==> src/rtl/i2s_format_cfg.sv <==
// i2s_format_cfg: decodes and validates register-domain I2S/TDM format codes and
// switches the active format atomically on a frame boundary.
// Optional feature: define I2S_CFG_TIMEOUT_EN to force the apply after
// TIMEOUT_CYCLES cycles in PENDING without a frame_start (stopped BCLK).
module i2s_format_cfg #(
  parameter int unsigned MAX_CH         = 16,
  parameter int unsigned SLOT_WIDTH     = 32,
  parameter int unsigned DEF_WORD_WIDTH = 32,
  parameter int unsigned DEF_CH         = 2,
  parameter int unsigned TIMEOUT_CYCLES = 1024
) (
  input  logic       clk_i,
  input  logic       rst_i,
  input  logic [1:0] cfg_valid_word_width_i,
  input  logic [2:0] cfg_tdm_num_i,
  input  logic       cfg_update_i,
  input  logic       frame_start_i,
  output logic [5:0] valid_word_width_real_o,
  output logic [4:0] channel_num_o,
  output logic [9:0] bits_per_frame_o,
  output logic       cfg_busy_o,
  output logic       cfg_applied_o,
  output logic       cfg_err_o,
  output logic       cfg_active_o
`ifdef I2S_CFG_TIMEOUT_EN
  ,
  output logic       cfg_timeout_o
`endif
);

  localparam int unsigned SLOT_SHIFT = $clog2(SLOT_WIDTH);
  localparam logic [9:0]  DEF_BPF    = 10'(DEF_CH << SLOT_SHIFT);

  // Reject parameter sets the frame engines cannot handle.
  if ((SLOT_WIDTH == 0) || ((SLOT_WIDTH & (SLOT_WIDTH - 1)) != 0)) begin : g_bad_slot
    $error("SLOT_WIDTH must be a power of two");
  end
  if ((MAX_CH < 2) || (MAX_CH > 16) || ((MAX_CH & (MAX_CH - 1)) != 0)) begin : g_bad_max_ch
    $error("MAX_CH must be a power of two in 2..16");
  end
  if (TIMEOUT_CYCLES < 2) begin : g_bad_timeout
    $error("TIMEOUT_CYCLES must be at least 2");
  end

  typedef enum logic [1:0] {
    ST_IDLE    = 2'd0,
    ST_DECODE  = 2'd1,
    ST_PENDING = 2'd2
  } state_e;

  state_e     state_q, state_d;
  logic [1:0] ww_code_q, ww_code_d;
  logic [2:0] tdm_code_q, tdm_code_d;
  logic [5:0] sh_ww_q, sh_ww_d;
  logic [4:0] sh_ch_q, sh_ch_d;
  logic [5:0] ww_q, ww_d;
  logic [4:0] ch_q, ch_d;
  logic [9:0] bpf_q, bpf_d;
  logic       busy_q, busy_d;
  logic       applied_q, applied_d;
  logic       err_q, err_d;
  logic       active_q, active_d;
  logic [5:0] dec_ww;
  logic [4:0] dec_ch;
  logic       dec_illegal;
  logic       timeout_hit;
  logic       apply;

`ifdef I2S_CFG_TIMEOUT_EN
  localparam int unsigned CNT_W = $clog2(TIMEOUT_CYCLES);

  logic [CNT_W-1:0] cnt_q, cnt_d;
  logic             timeout_q, timeout_d;

  assign timeout_hit = (state_q == ST_PENDING) && (cnt_q == CNT_W'(TIMEOUT_CYCLES - 1));

  // PENDING dwell counter; it is zero whenever the FSM is outside PENDING.
  always_comb begin
    cnt_d     = '0;
    timeout_d = apply && !frame_start_i;
    if (state_q == ST_PENDING && state_d == ST_PENDING) begin
      cnt_d = cnt_q + CNT_W'(1);
    end
  end

  // Timeout counter and pulse registers.
  always_ff @(posedge clk_i or posedge rst_i) begin
    if (rst_i) begin
      cnt_q     <= '0;
      timeout_q <= 1'b0;
    end else begin
      cnt_q     <= cnt_d;
      timeout_q <= timeout_d;
    end
  end

  assign cfg_timeout_o = timeout_q;
`else
  assign timeout_hit = 1'b0;
`endif

  // Decode the latched shadow codes into real values and check build limits.
  always_comb begin
    dec_ww = 6'd0;
    dec_ch = 5'd0;
    case (ww_code_q)
      2'd1:    dec_ww = 6'd16;
      2'd2:    dec_ww = 6'd24;
      2'd3:    dec_ww = 6'd32;
      default: dec_ww = 6'd0;
    endcase
    case (tdm_code_q)
      3'd0:    dec_ch = 5'd2;
      3'd1:    dec_ch = 5'd4;
      3'd2:    dec_ch = 5'd8;
      3'd3:    dec_ch = 5'd16;
      default: dec_ch = 5'd0;
    endcase
    dec_illegal = (ww_code_q == 2'd0) || (tdm_code_q > 3'd3) ||
                  (32'(dec_ch) > MAX_CH) || (32'(dec_ww) > SLOT_WIDTH);
  end

  // Next-state and output logic; a new update always restarts at DECODE.
  always_comb begin
    state_d    = state_q;
    ww_code_d  = ww_code_q;
    tdm_code_d = tdm_code_q;
    sh_ww_d    = sh_ww_q;
    sh_ch_d    = sh_ch_q;
    ww_d       = ww_q;
    ch_d       = ch_q;
    bpf_d      = bpf_q;
    applied_d  = 1'b0;
    err_d      = 1'b0;
    active_d   = active_q;
    apply      = 1'b0;

    if (cfg_update_i) begin
      ww_code_d  = cfg_valid_word_width_i;
      tdm_code_d = cfg_tdm_num_i;
      state_d    = ST_DECODE;
    end else begin
      case (state_q)
        ST_DECODE: begin
          if (dec_illegal) begin
            err_d   = 1'b1;
            state_d = ST_IDLE;
          end else begin
            sh_ww_d = dec_ww;
            sh_ch_d = dec_ch;
            state_d = ST_PENDING;
          end
        end
        ST_PENDING: begin
          apply = frame_start_i || timeout_hit;
        end
        default: state_d = state_q;
      endcase
    end

    if (apply) begin
      ww_d      = sh_ww_q;
      ch_d      = sh_ch_q;
      bpf_d     = 10'(sh_ch_q) << SLOT_SHIFT;
      applied_d = 1'b1;
      active_d  = 1'b1;
      state_d   = ST_IDLE;
    end

    busy_d = (state_d != ST_IDLE);
  end

  // State, shadow and active-format registers.
  always_ff @(posedge clk_i or posedge rst_i) begin
    if (rst_i) begin
      state_q    <= ST_IDLE;
      ww_code_q  <= 2'd0;
      tdm_code_q <= 3'd0;
      sh_ww_q    <= 6'd0;
      sh_ch_q    <= 5'd0;
      ww_q       <= 6'(DEF_WORD_WIDTH);
      ch_q       <= 5'(DEF_CH);
      bpf_q      <= DEF_BPF;
      busy_q     <= 1'b0;
      applied_q  <= 1'b0;
      err_q      <= 1'b0;
      active_q   <= 1'b0;
    end else begin
      state_q    <= state_d;
      ww_code_q  <= ww_code_d;
      tdm_code_q <= tdm_code_d;
      sh_ww_q    <= sh_ww_d;
      sh_ch_q    <= sh_ch_d;
      ww_q       <= ww_d;
      ch_q       <= ch_d;
      bpf_q      <= bpf_d;
      busy_q     <= busy_d;
      applied_q  <= applied_d;
      err_q      <= err_d;
      active_q   <= active_d;
    end
  end

  assign valid_word_width_real_o = ww_q;
  assign channel_num_o           = ch_q;
  assign bits_per_frame_o        = bpf_q;
  assign cfg_busy_o              = busy_q;
  assign cfg_applied_o           = applied_q;
  assign cfg_err_o               = err_q;
  assign cfg_active_o            = active_q;

endmodule

==> config.mk <==
export PLATFORM = asap7
export DESIGN_NAME = i2s_format_cfg
export DESIGN_NICKNAME = d
export VERILOG_FILES = /design/src/rtl/i2s_format_cfg.sv
export SDC_FILE = /design/constraint.sdc
export NUM_CORES = 1
export LEC_CHECK = 0
export BUFFER_PORTS_ARGS = -buffer_cell BUFx4_ASAP7_75t_R
export CAP_MARGIN = 20
export CELL_PAD_IN_SITES_DETAIL_PLACEMENT = 0
export CELL_PAD_IN_SITES_GLOBAL_PLACEMENT = 2
export CORE_MARGIN = 1
export CORE_UTILIZATION = 34
export CORNER = TC
export CTS_CLUSTER_DIAMETER = 10
export DETAILED_ROUTE_END_ITERATION = 12
export PLACE_DENSITY_LB_ADDON = 0.2
export SYNTH_ARGS = -nofsm -noshare
export SYNTH_HDL_FRONTEND = slang
export SYNTH_SLANG_ARGS = --single-unit
==> constraint.sdc <==
# times in ps, capacitances in fF
create_clock -name clk_i -period 280 [get_ports clk_i]
set_clock_uncertainty 10 [all_clocks]
set_input_delay 42 -clock clk_i [delete_from_list [all_inputs] [get_ports clk_i]]
set_output_delay 42 -clock clk_i [all_outputs]
set_load 5 [all_outputs]
; ---- Word level (Yosys, flattened, before mapping)
; Index checks and enable logic that the tools add are counted.
[word_totals]
ff_bits = 33
inputBits = 9
output_inout_bits = 25
[classes]
order_cmp = 3
eq_ne = 8
n_mux = 12
n_bitwise = 2
n_reduce_logical = 7
[ops]
columns = cell, n
row1 = case mux 5 bit (4 select lines), 1
row2 = case mux 6 bit (3 select lines), 1
row3 = two-way mux 2 bit, 4
row4 = equality test 2 bit (second input constant), 3
row5 = equality test 3 x 2 -> 1 bit (second input constant), 2
row6 = > comparator 6 bit (second input constant), 1
row7 = two-way mux 1 bit, 6
row8 = > comparator 5 bit (second input constant), 1
row9 = equality test 2 x 1 -> 1 bit (second input constant), 2
row10 = equality test 3 x 1 -> 1 bit (second input constant), 1
row11 = > comparator 3 x 2 -> 1 bit (second input constant), 1
row12 = logical NOT 3 bit, 1
row13 = logical OR 1 bit, 3
row14 = AND reduction 3 bit, 1
row15 = logical NOT 2 bit, 1
row16 = NOT 1 bit, 2
row17 = nonzero test 2 bit, 1

; ---- Depth between registers and ports, before layout
; Gate-level depths: netlist (run 1).
[logic_depth]
ltp_word = 10
ltp_mapped = 6
mapped_depth_nobuf = 4

; ---- Worst setup path before layout (run 1)
; No wires, ideal clock.
[synth_timing]
kind = register to register
start = register ww_code_q[0]
end = register sh_ch_q[1]
arrival_ps = 200.4
required_ps = 251.2
path_slack_ps = 50.8
path_stages_with_launch = 6
path_buffers = 1
cell_sequence = DFFASRHQNx1 -> NAND2x2 -> AND4x1 -> BUFx6f -> AND4x1 -> AO21x2
[synth_between]
elab_chain_len = 6
[synth_lines]
columns = element, line_no
row1 = from (decl), 52  ; logic [1:0] ww_code_q, ww_code_d;
row2 = from (signal assigned), 190  ; ww_code_q <= ww_code_d;
row3 = equality test 2 bit (tied with other cells), 106  ; case (ww_code_q)
row4 = case mux 6 bit (3 select lines) / logical OR 1 bit (equally long branches), "106, 119"
row5 = > comparator 6 bit / logical OR 1 bit (equally long branches), "120, 119"
row6 = logical OR 1 bit *, 120  ; (32'(dec_ch) > MAX_CH) || (32'(dec_ww) > SLOT_WIDTH);
row7 = NOT 1 bit (no line) *, -
row8 = AND reduction 3 bit (no line) *, -
row9 = to (signal assigned), 193  ; sh_ch_q <= sh_ch_d;
row10 = to (decl), 55  ; logic [4:0] sh_ch_q, sh_ch_d;
; Every way passes the cells marked *; elsewhere a longest branch is shown, timed or not.
; A chain may end at the register's enable or synchronous reset.

; ---- Worst setup path in the final report (run 1)
[layout_timing]
start = register ww_code_q[1]
end = register sh_ch_q[2]
; Same word-level chain as after synthesis.

==> results of run 1 <==
-- worst max path at each step --
| stage | start | endpoint | slack, ps | cells after the start |
|---|---|---|---|---|
| detailed placement | ww_code_q[1] | sh_ch_q[3] | 42 | 4 |
| CTS | ww_code_q[1] | sh_ch_q[1] | 37 | 4 |
| finish | ww_code_q[1] | sh_ch_q[2] | 37 | 4 |
| global route | ww_code_q[1] | sh_ch_q[3] | 26 | 4 |
| global placement | ww_code_q[1] | sh_ch_q[3] | 49 | 4 |
| floorplan | ww_code_q[0] | sh_ch_q[1] | 51 | 5 |
-- placed cells by master (no fill, tap or decap), types with 2 or more instances in the layout --
cell         synthesis  routed
AO21x2               2       2
INVx1               20      20
AOI21x1              2       2
TIEHIx1              1      25
BUFx3                0       5
NAND2x1             15      15
AO21x1               2       2
BUFx4                0      23
AND4x1               3       3
NOR2x1               2       2
DFFASRHQNx1         25      25
OA21x2              15      15
AND3x1               2       2
TIELOx1              1      10
BUFx2               15       5
-- registers in the layout, summed over array words and instances, names as in the netlist, 2 cells and up --
register                 cells
channel_num_o                4
valid_word_width_real_o      3
sh_ch_q                      4
ww_code_q                    2
state_q                      2
tdm_code_q                   3
sh_ww_q                      3
-- layout make-up --
type	instances	area (um2)	area share [%]
Sequential cell	25	9.48	43.9
Multi-Input combinational cell	51	5.07	23.5
Inverter	20	0.875	4.06
Tie cell	35	1.53	7.10
Clock buffer	4	0.292	1.35
Timing Repair Buffer	29	2.86	13.3
Tap cell	50	1.46	6.76
-- routing by layer --
| metal | GRT usage (%) | wire length, um | up-vias |
|---|---|---|---|
| M1 | - | - | 406 |
| M2 | 8.61 | 98 | 549 |
| M3 | 7.82 | 113 | 50 |
| M4 | 2.33 | 27 | 16 |
| M5 | 1.95 | 12 | 0 |
| M6 | 0 | 0 | 0 |
| M7 | 0 | 0 | - |
-- power by group --
part | internal (mW) | switching [mW] | leakage, nW | total, mW
combinational | 0.0650 | 0.0792 | 8.85 | 0.144
sequential | 0.127 | 0.0150 | 4.37 | 0.142
clock | 0.0146 | 0.0316 | 0.273 | 0.0462
total | 0.206 | 0.126 | 13.5 | 0.332
-- stage by stage --
stage / cell area (um2) / hold WS [ps] / setup slack, ps / std cells
after CTS: 21.5 / 1.72 / 37.1 / 213
after detailed placement: 21.2 / 51.2 / 41.9 / 209
after global placement: 21.2 / 50.3 / 48.7 / 209
after global routing: 21.6 / 0.611 / 25.9 / 214
after floorplan: 18.5 / 42.5 / 50.8 / 149
final: 21.6 / 3.86 / 37.2 / 214
-- cells by family (layout without fill, tap and decap cells) --
kind of cell	after synthesis	after routing	share of synthesized area, %
AOI/OAI and AO/OA	24	24	15.0
buffers and inverters	38	53	14.1
other	2	35	0.513
and+or+nand+nor	27	27	14.8
DFF	25	25	55.6
==> key figures, run 1 <==
STA
  – Pin slew with the least headroom to its limit: 121 ps
  – Pins Over Slew Limit: 0
  – Minimum period implied by the final worst setup slack: about 240 ps
  – # setup viols final: 0
  – Upper clock frequency limit: around 4.1 GHz
  – Ratio of final minimum period to clock period: 86.7%
  – Setup repair after global routing missed its margin: no
  – Max-slew headroom: 62.3%
  – Setup total negative slack: 0 ps
  – Hold Violations, Final: 0

Critical path
  – Required time of the critical path: 305 ps
  – Startpoint class of the critical path: register
  – Nature of the critical path endpoint: register
  – Max stage delay on crit path: 82 ps
  – Setup slack of the worst register-to-register path: about 37 ps
  – Number of buffer and inverter stages on the critical path: 0
  – Launch instance of the worst register-to-register path: ww_code_q[1]
  – Critical path type: reg -> reg
  – Slowest cell on the critical path: DFFASRHQNx1
  – Critical R2R Capture: sh_ch_q[2]
  – Crit-path leading delay family: simple AND/OR/NAND/NOR gates
  – Most prevalent standard cell on the critical path: AND4x1
  – Cell chain of the critical path: NAND2x2 -> AND4x1 -> AND4x1 -> AO21x2
  – Arrival time reported for the critical path endpoint: 267 ps
  – Number of cells on the worst reg-to-reg path: 4
  – Largest fanout on the critical path: 9

Synthesis
  – Cells after synthesis: 116
  – Fraction of synthesis flops using an asynchronous set or reset pin: 100%
  – Seq cells post-synth: 25
  – Cell types occupying the most area after synthesis: DFFASRHQNx1 56%, OA21x2 9.0%, NAND2x1 7.7%, BUFx2 6.4%, INVx1 5.1%
  – Synthesized area per cell: 0.147 um2
  – Cell area after technology mapping: 17.0 um2
  – Cell with the most instances after synthesis: DFFASRHQNx1
  – Cell taking the most area after synthesis: DFFASRHQNx1
  – Proportion of netlist area held by the largest area contributor: 55.6%
  – Distinct cell type count after synthesis: 22
  – Prevailing post-synth register cell: DFFASRHQNx1
  – Yosys warning count: 1
  – Sequential fraction of the synthesis area: 55.6%
  – Ranking of synthesized cells by instance count: 25 x DFFASRHQNx1, 20 x INVx1, 15 x BUFx2, 15 x NAND2x1, 15 x OA21x2

Placed design
  – Number of I/O port buffers: 23
  – Routability-driven placement congestion ratio: 0.514
  – Post-detail-place hpwl: 205 um

Final layout
  – Utilization of the core after routing: 45.5%
  – N_diodes: 0
  – Net count reported at finish: roughly 170
  – Filler cells: between 200 and 300
  – Layout cell share with drive strength beyond 1: between 30% and 40%
  – P&R area growth vs syn: 26.5%

GRT
  – Maximum number of pins on one net before global-route repair: 17
  – Total overflow reported by the global router: 0
  – Aggregate global-route resource usage: under 10%
  – Wire length of the first global-routing pass: roughly 430 um
  – Via count of the first global-routing pass: 1001

Clock tree
  – CTS resizes: 0
  – Number of sinks on the clock net: 25
  – Number of buffers inserted by hold repair at cts: 0
  – Num CTS Buffers: 3
  – TritonCTS clock tree: done
  – Clock-pin transition on the worst setup and hold timing paths: 44 ps
  – Buffer type at the clock tree root: BUFx2
  – Worst-case clock buffer depth: 2
  – # H-tree levels: 1
  – Clock latency at the later pin of the worst-skew pair: slightly above 50 ps
  – Post-CTS setup buffers: 0

Route
  – Per-cell via count in the routed design: 4.77
  – DRT iter0 DRCs: 7
  – Post-route ant nets: 0
  – Average routed wire per standard cell: 1.18 um
  – Total number of vias: slightly above 1000
  – DRT Wirelength: ~250 um
  – Residual DRC: 0
  – Number of optimization iterations in the first detailed-route pass: 2

Die
  – Rows: 25
  – Number of top-level pins: 34
  – DIE HEIGHT: 9.08 um
  – Total Die Area: 82.4 um2
  – DIE WIDTH: 9.08 um
  – Effective utilization at floorplan: between 30% and 40%
  – Placeable core region: 47.4 um2

Min path
  – Start point of the worst min-delay path: cfg_valid_word_width_i[0]
  – Class of the tightest hold or removal check: in -> reg
  – Number of cells traversed by the worst hold path: 2
  – Hold EP: ww_code_q[0]

Pwr
  – Leakage power figure: 13.5 nW
  – Worst vdd ir: 2.14 mV
  – Overall power consumption: between 300 and 400 uW
  – P per Cell Area: 15400 nW/um2

Outcome
  – Result of the run: complete, no violations

Flow run
  – MaxCap Viol Count: 0
No activity file was read; power rests on OpenSTA's default activity.
==> run 2, diff against run 1 <==
- SETUP_SLACK_MARGIN: default -> 50.0
==> key figures, run 2 (synthesized netlist as in run 1, its figures left out) <==
STA
  – Slack of the critical path: 55.3 ps (was 37.2 ps)
  – Ratio of final minimum period to clock period: 80.2% (was 86.7%)
  – Pins Over Slew Limit: 0 (unchanged)
  – # setup viols final: 0 (unchanged)
  – Max-slew headroom: 62.3% (about the same)
  – Setup repair after global routing missed its margin: no (unchanged)
  – Hold Violations, Final: 0 (unchanged)
  – Pin slew with the least headroom to its limit: 121 ps (about the same)
  – Upper clock frequency limit: 4.45 GHz (was 4.12 GHz)
  – Minimum period implied by the final worst setup slack: 225 ps (was 243 ps)
  – Setup total negative slack: 0 ps (unchanged)

Route
  – Total routed wire length on the M2 layer: 99 um (was 98 um)
  – DRT Wirelength: 254 um (was 252 um)
  – Average routed wire per standard cell: 1.17 um (was 1.18 um)
  – M4 wire len: 28 um (was 27 um)
  – DRT iter0 DRCs: 3 (was 7)
  – Total number of vias: 1038 (was 1021)
  – M3 wire length: 114 um (was 113 um)
  – Residual DRC: 0 (unchanged)
  – Post-route ant nets: 0 (unchanged)
  – Number of optimization iterations in the first detailed-route pass: 2 (unchanged)
  – Per-cell via count in the routed design: 4.78 (was 4.77)

Flow run
  – MaxCap Viol Count: 0 (unchanged)

Min path
  – Class of the tightest hold or removal check: in -> reg (unchanged)

Clock tree
  – Worst-case clock buffer depth: 2 (unchanged)
  – Num CTS Buffers: 3 (unchanged)
  – Clock-pin transition on the worst setup and hold timing paths: 43 ps (was 44 ps)
  – TritonCTS clock tree: done (unchanged)
  – Clock latency at the later pin of the worst-skew pair: 50 ps (was 51 ps)
  – Buffer type at the clock tree root: BUFx2 (unchanged)
  – Number of sinks on the clock net: 25 (unchanged)
  – # H-tree levels: 1 (unchanged)

Placed design
  – Worst slack at placement: 41.9 ps (unchanged)
  – Routability-driven placement congestion ratio: 0.514 (unchanged)
  – Post-detail-place hpwl: 205 um (unchanged)
  – Number of I/O port buffers: 23 (unchanged)

GRT
  – Maximum number of pins on one net before global-route repair: 17 (unchanged)
  – Aggregate global-route resource usage: 4.22% (was 4.20%)
  – Via count of the first global-routing pass: 1010 (was 1001)
  – Wire length of the first global-routing pass: 429 um (was 426 um)
  – Total overflow reported by the global router: 0 (unchanged)

Final layout
  – Filler cells: 268 (was 269)
  – Net count reported at finish: 177 (was 174)
  – Layout cell share with drive strength beyond 1: 34.7% (was 32.9%)
  – P&R area growth vs syn: 28.3% (was 26.5%)
  – N_diodes: 0 (unchanged)
  – Top library cells by usage in the layout, fill and taps aside: 25 x DFFASRHQNx1, 25 x TIEHIx1, 23 x BUFx4 (unchanged)

Pwr
  – P per Cell Area: 15300 nW/um2 (was 15400 nW/um2)
  – Leakage power figure: 14.0 nW (was 13.5 nW)
  – Worst vdd ir: 2.14 mV (about the same)

Critical path
  – Critical path type: reg -> reg (unchanged)
  – Nature of the critical path endpoint: register (unchanged)
  – Largest fanout on the critical path: 8 (was 9)
  – Startpoint class of the critical path: register (unchanged)
  – Arrival time reported for the critical path endpoint: 249 ps (was 267 ps)
  – Required time of the critical path: 305 ps (about the same)

Outcome
  – Result of the run: complete, no violations (unchanged)

Die
  – Rows: 25 (unchanged)
  – Number of top-level pins: 34 (unchanged)
  – DIE WIDTH: 9.08 um (unchanged)
  – Total Die Area: 82.4 um2 (unchanged)
  – DIE HEIGHT: 9.08 um (unchanged)
  – Placeable core region: 47.4 um2 (unchanged)
  – Effective utilization at floorplan: 36.0% (unchanged)
==> run 2: cell count changes in the layout (fill, tap and decap cells not counted) <==
cell	delta
BUFx3	+2
BUFx4f	+1
AND4x2	+1
AND4x1	-1
==> run 2: report_power, final <==
| part | switching, mW | internal [mW] |
|---|---|---|
| sequential | 0.0149 | 0.127 |
| combinational | 0.0798 | 0.0662 |
| clock | 0.0314 | 0.0146 |
| total | 0.126 | 0.208 |
==> run 2: per-stage QoR <==
stage / hold WS, ps / total power [mW] / std cells / utilization, % / instance area [um2]
floorplan: 42.5 / 0.251 / 149 / - / 18.5
global placement: 50.3 / 0.290 / 209 / 44.7 / 21.2
detailed placement: 51.2 / 0.291 / 209 / 44.7 / 21.2
CTS: 1.71 / 0.336 / 214 / 45.6 / 21.6
global route: 0.611 / 0.346 / 217 / 46.2 / 21.9
finish: 3.87 / 0.334 / 217 / 46.2 / 21.9
==> run 2: cell type report <==
class,count,area (um2),share of cell area [%]
Clock buffer,4,0.292,1.33
Inverter,20,0.875,4.00
Multi-Input combinational cell,51,5.09,23.3
Sequential cell,25,9.48,43.3
Tap cell,50,1.46,6.67
Tie cell,35,1.53,7.00
Timing Repair Buffer,32,3.15,14.4
==> run 2: final timing paths <==
path                                           start                to  slack [ps]  cells past startpoint
hold / removal             cfg_valid_word_width_i[0]      ww_code_q[0]           4                      2
setup reg to reg                        ww_code_q[1]        sh_ch_q[2]          55                      4
setup / recovery                        ww_code_q[1]        sh_ch_q[2]          55                      4
min in group asynchronous                      rst_i  channel_num_o[2]          10                      2
max in group asynchronous                      rst_i        cfg_busy_o         171                      3
hold reg to reg                           sh_ww_q[5]        sh_ww_q[5]          48                      1
==> run 2: routing by layer <==
layer | share of wire, % | up-vias | global-route usage [%]
M7 | 0 | - | 0
M6 | 0 | 0 | 0
M5 | 4.7 | 0 | 1.95
M4 | 11 | 16 | 2.33
M3 | 45 | 53 | 7.86
M2 | 39 | 557 | 8.70
M1 | - | 412 | -
==> run 2: repair_timing <==
action                                 CTS  global route
pin swaps                                0             1
endpoints found under the hold margin    0             1
setup endpoints to repair                4             9
hold buffers                             0             1
gates resized for setup                  1             1
setup buffers                            1             2
==> run 2: worst max-delay path, cell delays in order, from the launching register on <==
cell and delay [ps]:
DFFASRHQNx1 76, NAND2x2 21, AND4x2 49, AND4x1 34, AO21x2 17
==> run 3, diff against run 2 <==
- ABC_AREA: default -> 1
- CORE_UTILIZATION: 34 -> 36
- clock period: 280 -> 230 ps (I/O delays scaled with it)
==> key figures, run 3 <==
Critical path
  – Arrival time reported for the critical path endpoint: 235 ps (was 249 ps)
  – Most prevalent standard cell on the critical path: NAND2x2
  – Slowest cell on the critical path: DFFASRHQNx1 (unchanged)
  – Largest fanout on the critical path: 7 (was 8)
  – Number of cells on the worst reg-to-reg path: 5 (was 4)
  – Required time of the critical path: 253 ps (was 305 ps)
  – Critical path launch point: state_q[1] (was ww_code_q[1])
  – Setup slack of the worst register-to-register path: 18 ps (was 55 ps)
  – Number of buffer and inverter stages on the critical path: 1 (was 0)
  – Worst path depth: 5 (was 4)
  – Crit path capture: sh_ch_q[2] (unchanged)
  – Startpoint class of the critical path: register (unchanged)
  – Critical path type: reg -> reg (unchanged)
  – Critical R2R Capture: sh_ch_q[2] (unchanged)
  – Crit-path leading delay family: flip-flops (was simple AND/OR/NAND/NOR gates)
  – Cell chain of the critical path: INVx2 -> NOR2x2 -> NAND2x2 -> OAI21x1 -> NAND2x2 (was NAND2x2 -> AND4x2 -> AND4x1 -> AO21x2)
  – Max stage delay on crit path: 84 ps (was 76 ps)
  – Launch instance of the worst register-to-register path: state_q[1] (was ww_code_q[1])
  – Nature of the critical path endpoint: register (unchanged)

Clock tree
  – Clock-pin transition on the worst setup and hold timing paths: 42 ps (was 43 ps)
  – Clock latency at the later pin of the worst-skew pair: 49 ps (was 50 ps)
  – # H-tree levels: 1 (unchanged)
  – Number of sinks on the clock net: 25 (unchanged)
  – Num CTS Buffers: 3 (unchanged)
  – Buffer type at the clock tree root: BUFx2 (unchanged)
  – Worst-case clock buffer depth: 2 (unchanged)
  – TritonCTS clock tree: done (unchanged)

Synthesis
  – Sequential fraction of the synthesis area: 46.4% (was 55.6%)
  – Prevailing post-synth register cell: DFFASRHQNx1 (unchanged)
  – Distinct cell type count after synthesis: 25 (was 22)
  – Cell taking the most area after synthesis: DFFASRHQNx1 (unchanged)
  – Yosys warning count: 1 (unchanged)
  – Ranking of synthesized cells by instance count: 25 x DFFASRHQNx1, 24 x INVx1, 14 x BUFx2 (was 25 x DFFASRHQNx1, 20 x INVx1, 15 x BUFx2, 15 x NAND2x1, 15 x OA21x2)
  – Cell types occupying the most area after synthesis: DFFASRHQNx1 46%, OAI21x1 7.4%, NAND2x2 7.1%, NAND3x1 5.5%, INVx1 5.1% (was DFFASRHQNx1 56%, OA21x2 9.0%, NAND2x1 7.7%, BUFx2 6.4%, INVx1 5.1%)
  – Cell with the most instances after synthesis: DFFASRHQNx1 (unchanged)
  – Cell area after technology mapping: 20.4 um2 (was 17.0 um2)
  – Fraction of synthesis flops using an asynchronous set or reset pin: 100% (unchanged)
  – Seq cells post-synth: 25 (unchanged)
  – Synthesized area per cell: 0.147 um2 (about the same)
  – Cells after synthesis: 139 (was 116)
  – Proportion of netlist area held by the largest area contributor: 46.4% (was 55.6%)

Final layout
  – Filler cells: 320 (was 268)
  – P&R area growth vs syn: 40.8% (was 28.3%)
  – Most common library cell in the layout ignoring fill and taps: BUFx3
  – Net count reported at finish: 230 (was 177)
  – Layout cell share with drive strength beyond 1: 42.3% (was 34.7%)
  – Top library cells by usage in the layout, fill and taps aside: 28 x BUFx3, 25 x DFFASRHQNx1, 25 x TIEHIx1 (was 25 x DFFASRHQNx1, 25 x TIEHIx1, 23 x BUFx4)
  – N_diodes: 0 (unchanged)

Die
  – Total Die Area: 90.9 um2 (was 82.4 um2)
  – DIE HEIGHT: 9.53 um (was 9.08 um)
  – Effective utilization at floorplan: 37.3% (was 36.0%)
  – DIE WIDTH: 9.53 um (was 9.08 um)
  – Placeable core region: 54.7 um2 (was 47.4 um2)
  – Number of top-level pins: 34 (unchanged)
  – Rows: 27 (was 25)

GRT
  – Wire length of the first global-routing pass: 540 um (was 429 um)
  – Aggregate global-route resource usage: 4.69% (was 4.22%)
  – Total overflow reported by the global router: 0 (unchanged)
  – Maximum number of pins on one net before global-route repair: 14 (was 17)
  – Via count of the first global-routing pass: 1253 (was 1010)

Route
  – Residual DRC: 0 (unchanged)
  – Number of optimization iterations in the first detailed-route pass: 3 (was 2)
  – Total number of vias: 1244 (was 1038)
  – Average routed wire per standard cell: 1.12 um (was 1.17 um)
  – DRT iter0 DRCs: 8 (was 3)
  – Per-cell via count in the routed design: 4.54 (was 4.78)
  – Post-route ant nets: 0 (unchanged)
  – DRT Wirelength: 307 um (was 254 um)

STA
  – Setup repair after global routing missed its margin: yes (was no)
  – # setup viols final: 0 (unchanged)
  – Max-slew headroom: 74.9% (was 62.3%)
  – Pins Over Slew Limit: 0 (unchanged)
  – Upper clock frequency limit: 4.72 GHz (was 4.45 GHz)
  – Setup total negative slack: 0 ps (unchanged)
  – Minimum period implied by the final worst setup slack: 212 ps (was 225 ps)
  – Ratio of final minimum period to clock period: 92.1% (was 80.2%)
  – WHS: 5.78 ps (was 3.87 ps)
  – Pin slew with the least headroom to its limit: 80.3 ps (was 121 ps)
  – Hold Violations, Final: 0 (unchanged)

Outcome
  – Result of the run: complete, no violations (unchanged)

Min path
  – Class of the tightest hold or removal check: in -> async (was in -> reg)

Placed design
  – Routability-driven placement congestion ratio: 0.505 (was 0.514)
  – Post-detail-place hpwl: 242 um (was 205 um)
  – Number of I/O port buffers: 23 (unchanged)

Pwr
  – P per Cell Area: 11600 nW/um2 (was 15300 nW/um2)
  – Leakage power figure: 24.4 nW (was 14.0 nW)
  – Worst vdd ir: 2.51 mV (was 2.14 mV)
  – Overall power consumption: 333 uW (was 334 uW)

Flow run
  – MaxCap Viol Count: 0 (unchanged)
run 3: logic make-up (layout without fill, tap and decap cells):
logic type                count (synthesis)  after routing  share of synthesized area [%]
buffers and inverters                    46             93                           14.6
and+or+nand+nor                          44             45                           26.5
DFF                                      25             25                           46.4
AOI/OAI and AO/OA                        21             21                           11.3
other                                     2             35                          0.428
xor gates and xnor gates                  1              1                          0.785
run 3: final cells by class:
cell class                      count  area (um2)  area share (%)
Clock buffer                        4       0.292            1.01
Tap cell                           54        1.57            5.47
Timing Repair Buffer               60        6.33            22.0
Multi-Input combinational cell     67        8.08            28.1
Tie cell                           35        1.53            5.32
Inverter                           29        1.49            5.17
Sequential cell                    25        9.48            32.9
run 3: where the power goes:
part           switching (mW)  internal [mW]  total [mW]
sequential             0.0126          0.117       0.130
combinational          0.0802         0.0674       0.148
clock                  0.0378         0.0178      0.0556
run 3: worst min path at each step:
stage	start	endpoint	depth (start not counted)
2_1_floorplan	cfg_tdm_num_i[0]	tdm_code_q[0]	1
3_3_place_gp	sh_ch_q[3]	channel_num_o[3]	1
3_5_place_dp	sh_ch_q[3]	channel_num_o[3]	1
4_1_cts	rst_i	cfg_applied_o	3
5_1_grt	rst_i	cfg_applied_o	3
6_report	rst_i	cfg_applied_o	3
run 3: layer usage:
metal | vias up | wire, um | global-route usage [%]
M1 | 527 | - | -
M2 | 652 | 117 | 9.63
M3 | 48 | 154 | 9.56
M4 | 17 | 22 | 1.79
M5 | 0 | 12 | 1.87
M6 | 0 | 0 | 0
M7 | - | 0 | 0
run 3: repair_timing:
action	in CTS	in global routing
endpoints found under the hold margin	10	0
setup endpoints to repair	35	34
setup buffers	14	7
hold buffers	6	0
gates cloned	1	0
gates resized for setup	36	4
pin swaps	14	2
run 3: through the flow:
step	cells	worst slack [ps]	area [um2]	utilization, %
2_1_floorplan	172	16.1	21.9	-
3_3_place_gp	242	16.2	25.1	45.9
3_5_place_dp	242	14.5	25.1	45.9
4_1_cts	267	19.2	28.1	51.3
5_1_grt	274	12.7	28.8	52.6
6_report	274	18.2	28.8	52.6
run 3: tightest hold or removal path: stages:
cell and delay, ps:
BUFx2 15, BUFx4 24, INVx1 33
